==> config.mk <==
export PLATFORM = asap7
export DESIGN_NAME = nunchuck_poller
export DESIGN_NICKNAME = d
export VERILOG_FILES = /design/src/rtl/nunchuck_poller.sv
export SDC_FILE = /design/constraint.sdc
export NUM_CORES = 1
export LEC_CHECK = 0
export BUFFER_PORTS_ARGS = -buffer_cell BUFx2_ASAP7_75t_R
export CAP_MARGIN = 30
export CORE_ASPECT_RATIO = 0.75
export CORE_MARGIN = 1
export CORE_UTILIZATION = 48
export CORNER = TC
export CTS_CLUSTER_DIAMETER = 25
export DETAILED_ROUTE_END_ITERATION = 12
export MAX_ROUTING_LAYER = M5
export PLACE_DENSITY = 0.72
export SLEW_MARGIN = 20
export SYNTH_ARGS = -nofsm -noshare
export SYNTH_HDL_FRONTEND = slang
export SYNTH_SLANG_ARGS = --single-unit
export TNS_END_PERCENT = 1
==> constraint.sdc <==
# times in ps, capacitances in fF
create_clock -name clk -period 755 [get_ports clk]
set_input_delay 151 -clock clk [delete_from_list [all_inputs] [get_ports clk]]
set_output_delay 151 -clock clk [all_outputs]
set_load 3 [all_outputs]
==> src/rtl/nunchuck_poller.sv <==
// nunchuck_poller: autonomous poller for a Wii nunchuck behind a generic
// transaction-level I2C master. It initialises the device, then
// periodically issues a conversion write, waits, reads the 6-byte report
// and publishes it atomically on data_out.
//
// Optional feature macro: NUNCHUCK_LEGACY_INIT_EN
//   defined   : single init write 0x40,0x00; bytes stored as ((b^0x17)+0x17)
//   undefined : init writes 0xF0,0x55 then 0xFB,0x00; bytes stored raw
//
// Ports
//   clk, reset                 clock, asynchronous active-high reset
//   en                         polling enable
//   txn_req/rw/addr/len        transaction request and attributes to master
//   txn_wdata0/1               write payload bytes
//   txn_done/txn_nack          completion strobe and failure flag
//   rd_valid/rd_data           received read bytes
//   data_out[0:5]/data_valid   last good report and its update pulse
//   init_done/link_err         device initialised / re-init was forced
//   err_count                  saturating failed-transaction count
module nunchuck_poller #(
    parameter logic [6:0]  DEV_ADDR    = 7'h52,
    parameter int unsigned POLL_CYCLES = 50000,
    parameter int unsigned CONV_WAIT   = 10000,
    parameter int unsigned MAX_RETRY   = 3
) (
    input  logic       clk,
    input  logic       reset,
    input  logic       en,
    output logic       txn_req,
    output logic       txn_rw,
    output logic [6:0] txn_addr,
    output logic [2:0] txn_len,
    output logic [7:0] txn_wdata0,
    output logic [7:0] txn_wdata1,
    input  logic       txn_done,
    input  logic       txn_nack,
    input  logic       rd_valid,
    input  logic [7:0] rd_data,
    output logic [7:0] data_out [0:5],
    output logic       data_valid,
    output logic       init_done,
    output logic       link_err,
    output logic [7:0] err_count
);

    localparam int unsigned PCW = $clog2(POLL_CYCLES + 1);
    localparam int unsigned CWW = $clog2(CONV_WAIT + 1);
    localparam int unsigned RTW = $clog2(MAX_RETRY + 2);

    typedef enum logic [2:0] {
        S_INIT1, S_INIT2, S_POLL_WAIT, S_CONV, S_CONV_WAIT, S_READ, S_PUBLISH
    } state_t;

    state_t           r_state, w_state_n;
    logic             r_req, w_req_n;
    logic             r_gap, w_gap_n;       // issue the current transaction next cycle
    logic [PCW-1:0]   r_poll_cnt, w_poll_cnt_n;
    logic [CWW-1:0]   r_wait_cnt, w_wait_cnt_n;
    logic [RTW-1:0]   r_retry, w_retry_n;
    logic [2:0]       r_nbytes, w_nbytes_n;
    logic [7:0]       r_shadow [0:5];
    logic [7:0]       w_shadow_n [0:5];
    logic [7:0]       r_data [0:5];
    logic [7:0]       w_data_n [0:5];
    logic             r_dv, w_dv_n;
    logic             r_init_done, w_init_done_n;
    logic             r_link_err, w_link_err_n;
    logic [7:0]       r_err, w_err_n;
    logic             r_rw, w_rw_n;
    logic [2:0]       r_len, w_len_n;
    logic [7:0]       r_wd0, w_wd0_n;
    logic [7:0]       r_wd1, w_wd1_n;
    logic             w_done;
    logic             w_cap;
    logic             w_ok;
    logic [2:0]       w_cnt;

    // Byte storage transform applied at capture time.
    function automatic logic [7:0] f_store(input logic [7:0] b);
`ifdef NUNCHUCK_LEGACY_INIT_EN
        return 8'((b ^ 8'h17) + 8'h17);
`else
        return b;
`endif
    endfunction

    // State and datapath registers.
    always_ff @(posedge clk or posedge reset) begin
        if (reset) begin
            r_state     <= S_INIT1;
            r_req       <= 1'b0;
            r_gap       <= 1'b1;
            r_poll_cnt  <= '0;
            r_wait_cnt  <= '0;
            r_retry     <= '0;
            r_nbytes    <= '0;
            r_shadow    <= '{default: 8'h00};
            r_data      <= '{default: 8'h00};
            r_dv        <= 1'b0;
            r_init_done <= 1'b0;
            r_link_err  <= 1'b0;
            r_err       <= '0;
            r_rw        <= 1'b0;
            r_len       <= '0;
            r_wd0       <= '0;
            r_wd1       <= '0;
        end else begin
            r_state     <= w_state_n;
            r_req       <= w_req_n;
            r_gap       <= w_gap_n;
            r_poll_cnt  <= w_poll_cnt_n;
            r_wait_cnt  <= w_wait_cnt_n;
            r_retry     <= w_retry_n;
            r_nbytes    <= w_nbytes_n;
            r_shadow    <= w_shadow_n;
            r_data      <= w_data_n;
            r_dv        <= w_dv_n;
            r_init_done <= w_init_done_n;
            r_link_err  <= w_link_err_n;
            r_err       <= w_err_n;
            r_rw        <= w_rw_n;
            r_len       <= w_len_n;
            r_wd0       <= w_wd0_n;
            r_wd1       <= w_wd1_n;
        end
    end

    // Next-state, handshake, retry and capture logic.
    always_comb begin
        w_state_n     = r_state;
        w_req_n       = r_req;
        w_gap_n       = 1'b0;
        w_poll_cnt_n  = r_poll_cnt;
        w_wait_cnt_n  = r_wait_cnt;
        w_retry_n     = r_retry;
        w_nbytes_n    = r_nbytes;
        w_shadow_n    = r_shadow;
        w_data_n      = r_data;
        w_dv_n        = 1'b0;
        w_init_done_n = r_init_done;
        w_link_err_n  = r_link_err;
        w_err_n       = r_err;
        w_rw_n        = r_rw;
        w_len_n       = r_len;
        w_wd0_n       = r_wd0;
        w_wd1_n       = r_wd1;

        w_done = txn_done && r_req;
        w_cap  = rd_valid && r_req && (r_state == S_READ) && (r_nbytes < 3'd6);
        w_cnt  = w_cap ? 3'(r_nbytes + 3'd1) : r_nbytes;
        if (w_cap) begin
            w_shadow_n[r_nbytes] = f_store(rd_data);
            w_nbytes_n           = w_cnt;
        end
        w_ok = !txn_nack && ((r_state != S_READ) || (w_cnt == 3'd6));

        // Poll period runs from CONV entry and saturates so an overrun starts the next poll at once.
        if (r_poll_cnt < PCW'(POLL_CYCLES)) begin
            w_poll_cnt_n = PCW'(r_poll_cnt + PCW'(1));
        end

        if (r_gap) begin
            w_req_n = 1'b1;
        end

        case (r_state)
            S_INIT1, S_INIT2, S_CONV, S_READ: begin
                if (w_done) begin
                    w_req_n    = 1'b0;
                    w_nbytes_n = '0;
                    if (w_ok) begin
                        w_retry_n = '0;
                        case (r_state)
                            S_INIT1: begin
`ifdef NUNCHUCK_LEGACY_INIT_EN
                                w_init_done_n = 1'b1;
                                w_state_n     = S_POLL_WAIT;
                                w_poll_cnt_n  = '0;
`else
                                w_state_n = S_INIT2;
                                w_gap_n   = 1'b1;
`endif
                            end
                            S_INIT2: begin
                                w_init_done_n = 1'b1;
                                w_state_n     = S_POLL_WAIT;
                                w_poll_cnt_n  = '0;
                            end
                            S_CONV: begin
                                w_state_n    = S_CONV_WAIT;
                                w_wait_cnt_n = '0;
                            end
                            default: begin
                                // Publish includes a byte that lands in the same cycle as txn_done.
                                w_state_n = S_PUBLISH;
                                w_data_n  = w_shadow_n;
                                w_dv_n    = 1'b1;
                            end
                        endcase
                    end else begin
                        w_gap_n = 1'b1;
                        if (r_err != 8'hFF) begin
                            w_err_n = 8'(r_err + 8'd1);
                        end
                        if (r_retry >= RTW'(MAX_RETRY)) begin
                            w_retry_n     = '0;
                            w_init_done_n = 1'b0;
                            w_link_err_n  = 1'b1;
                            w_state_n     = S_INIT1;
                        end else begin
                            w_retry_n = RTW'(r_retry + RTW'(1));
                        end
                    end
                end
            end
            S_POLL_WAIT: begin
                if ((r_poll_cnt >= PCW'(POLL_CYCLES - 1)) && en) begin
                    w_state_n    = S_CONV;
                    w_req_n      = 1'b1;
                    w_poll_cnt_n = '0;
                end
            end
            S_CONV_WAIT: begin
                if (r_wait_cnt >= CWW'(CONV_WAIT - 1)) begin
                    w_state_n  = S_READ;
                    w_req_n    = 1'b1;
                    w_nbytes_n = '0;
                end else begin
                    w_wait_cnt_n = CWW'(r_wait_cnt + CWW'(1));
                end
            end
            S_PUBLISH: begin
                w_state_n = S_POLL_WAIT;
            end
            default: begin
                w_state_n = S_INIT1;
            end
        endcase

        // Transaction attributes follow the state being entered so they are stable with txn_req.
        case (w_state_n)
            S_INIT1: begin
                w_rw_n  = 1'b0;
                w_len_n = 3'd2;
`ifdef NUNCHUCK_LEGACY_INIT_EN
                w_wd0_n = 8'h40;
                w_wd1_n = 8'h00;
`else
                w_wd0_n = 8'hF0;
                w_wd1_n = 8'h55;
`endif
            end
            S_INIT2: begin
                w_rw_n  = 1'b0;
                w_len_n = 3'd2;
                w_wd0_n = 8'hFB;
                w_wd1_n = 8'h00;
            end
            S_CONV: begin
                w_rw_n  = 1'b0;
                w_len_n = 3'd1;
                w_wd0_n = 8'h00;
                w_wd1_n = 8'h00;
            end
            S_READ: begin
                w_rw_n  = 1'b1;
                w_len_n = 3'd6;
                w_wd0_n = 8'h00;
                w_wd1_n = 8'h00;
            end
            default: ;
        endcase
    end

    assign txn_req    = r_req;
    assign txn_rw     = r_rw;
    assign txn_addr   = DEV_ADDR;
    assign txn_len    = r_len;
    assign txn_wdata0 = r_wd0;
    assign txn_wdata1 = r_wd1;
    assign data_out   = r_data;
    assign data_valid = r_dv;
    assign init_done  = r_init_done;
    assign link_err   = r_link_err;
    assign err_count  = r_err;

endmodule

After elaboration in Yosys (flattened, before gate mapping)
Index checks and enable logic that the tools add are counted.
{"block": "totals", "word_cells": 137, "inputBits": 14, "ff_bits": 168, "out_inout_bits": 87}
{"block": "classes", "add_sub_neg": 5, "order_cmp": 7, "n_bitwise": 3, "n_mux": 49, "n_eq_ne": 17, "reduce_logical": 29}
{"operator": "2-to-1 mux 16 bit", "count": 5}
{"operator": "2-to-1 mux 14 bit", "count": 4}
{"operator": "bitwise mux 48 bit", "count": 1}
{"operator": "2-to-1 mux 48 bit", "count": 1}
{"operator": "2-to-1 mux 3 bit", "count": 11}
{"operator": "one-hot mux 16 bit (2 select lines)", "count": 1}
{"operator": "one-hot mux 14 bit (2 select lines)", "count": 1}
{"operator": "demux 8 bit (select 3 bit)", "count": 1}
{"operator": "one-hot mux 8 bit (3 select lines)", "count": 1}
{"operator": "one-hot mux 3 bit (3 select lines)", "count": 2}
{"operator": "adder 16 x 1 -> 16 bit, second input constant", "count": 1}
{"operator": "greater-or-equal comparator 16 bit, second input constant", "count": 1}
{"operator": "< comparator 16 bit, second input constant", "count": 1}
{"operator": "one-hot mux 8 bit (2 select lines)", "count": 1}
{"operator": "AND reduction 4 bit", "count": 4}
{"operator": "== test 3 bit, second input constant", "count": 5}
{"operator": "2-to-1 mux 1 bit", "count": 15}
{"operator": "adder 14 x 1 -> 14 bit, second input constant", "count": 1}
{"operator": "greater-or-equal comparator 14 bit, second input constant", "count": 1}
{"operator": "one-hot mux 3 bit (4 select lines)", "count": 1}
{"operator": "== test 3 x 2 -> 1 bit, second input constant", "count": 3}
{"operator": "OR reduction 3 bit", "count": 3}
{"operator": "adder 8 x 1 -> 8 bit, second input constant", "count": 1}
{"operator": "2-to-1 mux 8 bit", "count": 1}
{"operator": "other kinds (25)", "count": 43}

Depth between registers and ports, before layout
{"block": "depth", "word_depth": 13, "mapped_depth": 10, "ltp_nobuf": 8}

Worst setup path before layout
No wires, ideal clock.
{"block": "synth_timing", "path_type": "input -> register", "from": "input rd_valid", "to": "register r_data (netlist bit data_out[19])", "required_ps": 736.2, "setup_time_ps": 18.8, "path_slack_ps": 355.8, "n_path_buf": 3, "t_arrival_ps": 380.3, "stages": 9, "cell_sequence": "INVx1 > OR5x1 > AO31x2 > BUFx3 > OR3x1 > BUFx3 > BUFx2 > NAND2x1 > OA21x2"}
{"block": "synth_via", "elab_chain_len": 8, "elab_cells_between_ends": 9, "cone_classes": "eq/ne (1); mux (2); reduce/logical (6)"}
{"element": "start: declaration", "line": "37", "source": "input logic rd_valid,"}
{"element": "logical AND 1 bit * (3 in series)", "line": "149", "source": "w_cap = rd_valid && r_req && (r_state == S_READ) && (r_nbytes < 3'd6);"}
{"element": "2-to-1 mux 3 bit", "line": "150", "source": "w_cnt = w_cap ? 3'(r_nbytes + 3'd1) : r_nbytes;"}
{"element": "== test 3 bit", "line": "155", "source": "w_ok = !txn_nack && ((r_state != S_READ) || (w_cnt == 3'd6));"}
{"element": "logical OR 1 bit", "line": "155"}
{"element": "logical AND 1 bit", "line": "155"}
{"element": "AND reduction 4 bit (no line)"}
{"element": "end signal: assignment", "line": "116", "source": "r_data <= w_data_n;"}
{"element": "end: declaration", "line": "63", "source": "logic [7:0] r_data [0:5];"}
Mark *: on every way between the ends. The rest lies on a longest branch, timed or not.
A chain may end at the register's enable or synchronous reset.

==> results.md <==
* Status: finished clean
* FF-to-FF setup slack at 333 ps
* Post-route DRC at 0
* Crit end category: flop
* Vias in the first global route at 6025
* Hold/Removal Path Class: flop to flop
* WL M4 at 178 um
* Worst slew pin tran at 238 ps
* Area delta synth->final at 16.0%
* Share of layout cells above drive strength 1 at 27.1%
* Placed instance count at 1017
* FF-to-FF End: data_out[6]
* Largest net degree at the start of global routing at 93
* Num rows at 47
* Die height at 15.0 um
* Initial DRC count at 228
* Synth warnings at 1
* Dominant synthesized flop cell: DFFASRHQNx1
* Cell Count, Final, Fillers Out at 1049
* IO Port Bufs at 88
* Ant. Diodes at 0
* Vias per cell at 6.50
* Setup TNS at 0 ps
* Worst Path Max Fanout at 16
* Final Setup Violations at 0
* FF-to-FF path depth at 7
* M2 wire length at 847 um
* Final Hold Fails at 0
* Clk pin slew, worst setup/hold paths at 16 ps
* Mean routed wirelength per cell at 1.82 um
* Async set-reset flop share out of synthesis at 100%
* Hold buffer count at CTS at 0
* CP Launch Type: flop
* Antenna viol nets, final at 0
* Commonest non-fill, non-tap cells in the layout: 156 x TIEHIx1, 153 x DFFASRHQNx1, 98 x NAND2x1, 98 x INVx1, 89 x BUFx2
* Max Freq at 2.37 GHz
* Final Slew Violations at 0
* Lkg Pwr at 95.3 nW
* WS Path Type: flop to flop
* Register area share after synthesis at 53.9%
* Design area at 125 um^2
* Worst-skew pair later-pin latency at 85 ps
* Pwr dens at 6550 nW/um^2
* Tot GR Track Use at 10.7%
* Initial core utilization at 49.3%
* Placed inst area at 120 um^2
* Peak supply drop at 1.73 mV
* Commonest non-fill, non-tap cell in the layout: TIEHIx1
* Clk buf depth at 2
* Skew final at 5.87 ps
* Hold path start: txn_wdata0[6]
* Highest routed layer: M5
* Crit. Startpoint: r_state[1]
* CTS Sinks at 153
* Adder-cell share of the synthesized area at 0.122%
* Worst Setup EP: data_out[6]
* GP Congestion at 0.581
* GRT overflow at 0
* Root buf cell: BUFx4
* Area share of and/or/nand/nor cells after synthesis at 20.5%
* Largest family of logic cells by synthesized area: simple AND/OR/NAND/NOR gates
* Compound-Gate Fraction of Synth Area at 15.2%
* Relative slew slack at 25.5%
* Fin util at 57.1%
* Core Region at 219 um^2
* TritonCTS clock tree: done
* Fin nets at 956
* 1st-pass router iterations at 4
* RSZ-0062 raised after global routing: false
* Cells after synthesis at 724
* I/O pin count at 101
* Post-CTS Resized at 0
* Number of max-cap violations at 0
* Die area at 289 um^2
* Min cycle time layout at 422 ps
* Setup Fix Bufs, Post-CTS at 0
* Synth Area per Inst at 0.149 um^2
* Overall routed net length at 1.91 mm
* Detail Placement HPWL at 1.34 mm
* Global-route wire length before repair at 3.05 mm
* M3 WL at 830 um
* H-tree lvl count at 4
* Fin crit share at 55.9%
* Worst Path Required at 832 ps
* Mapped cell area at 108 um^2
* R2R Path Start: r_state[1]
* #FFs+latches synth at 153
* Via count at 6819
* Inserted Clock Buffers at 17
* Unique masters post-synth at 41
* Die W at 19.3 um
* Post-synthesis xor/xnor area fraction at 1.49%
* Worst endpoint data arrival time at 499 ps
==> flip-flops by register name, summed over array words and instances (netlist names), 2 cells and up <==
| register | flops |
|---|---|
| txn_len | 2 |
| r_nbytes | 3 |
| r_wait_cnt | 14 |
| data_out | 48 |
| r_retry | 2 |
| r_shadow | 48 |
| txn_wdata0 | 2 |
| r_state | 3 |
| r_poll_cnt | 16 |
| err_count | 8 |
==> cell usage after synthesis, types with 2 or more instances <==
cell / instances / share of area, %
DFFASRHQNx1: 153 / 54
BUFx2: 31 / 2.1
OR2x2: 8 / 0.65
AO21x2: 5 / 0.47
INVx2: 3 / 0.16
OR3x1: 23 / 1.9
INVx1: 99 / 4.0
OR4x1: 17 / 1.6
AOI21x1: 5 / 0.54
XOR2x2: 3 / 0.45
NOR2x1: 36 / 2.9
OA211x2: 3 / 0.32
AND3x1: 19 / 1.5
OA21x2: 81 / 7.7
NAND2x1: 98 / 8.0
AND2x4: 2 / 0.27
BUFx6f: 7 / 0.95
AO21x1: 42 / 3.4
OAI21x1: 17 / 1.8
XNOR2x2: 7 / 1.0
AND4x1: 11 / 1.0
BUFx3: 17 / 1.4
OR5x1: 6 / 0.65
AND2x2: 14 / 1.1
==> cells by family after synthesis <==
logic type                 after synthesis
AOI/OAI and AO/OA                      159
buffers and inverters                  158
other                                    2
and+or+nand+nor                        241
xor gates and xnor gates                10
DFF                                    153
adders and majority gates                1
==> critical path, cell delays in order (launching register included) <==
cell and delay [ps]:
DFFASRHQNx1 101, INVx1 38, OR5x2 73, NOR2x2 22, AND3x1 85, NOR2x1 29
AO21x1 30, OA21x2 25
==> routing by layer <==
layer,vias to the layer above,track usage (%)
M3,360,13.9
M2,3806,22.2
M6,0,-
M1,2591,-
M4,62,2.37
M5,0,2.56
M7,-,-
==> through the flow <==
step	hold slack (ps)	setup slack, ps	power (mW)
after detailed placement	57.2	299	0.608
final	56.0	333	0.818
after floorplan	55.2	22.2	0.566
after global routing	58.7	319	0.846
after CTS	56.8	335	0.821
after global placement	57.1	304	0.605
==> power breakdown <==
group	internal [mW]	switching, mW	total (mW)
sequential	0.288	0.0516	0.340
clock	0.116	0.0992	0.215
combinational	0.123	0.140	0.263
total	0.527	0.291	0.818
==> final cells by class <==
cell class	instances	area, um^2
tie cells	165	7.22
multi-input cells	411	40.2
clock inverters	11	1.27
inverters	102	4.55
repair buffers	92	6.88
flip-flops and latches	153	58.0
clock buffers	21	3.99
well taps	94	2.74
fillers	1182	93.7
==> worst min-delay path by stage <==
stage / slack [ps] / end / cells past startpoint
finish: 56 / txn_wdata0[6] / 1
floorplan: 55 / txn_wdata0[6] / 1
CTS: 57 / txn_wdata0[6] / 1
global route: 59 / txn_wdata0[6] / 1
global placement: 57 / txn_wdata0[6] / 1
detailed placement: 57 / txn_wdata0[6] / 1
Note: power is estimated with default switching activity, not from simulation.
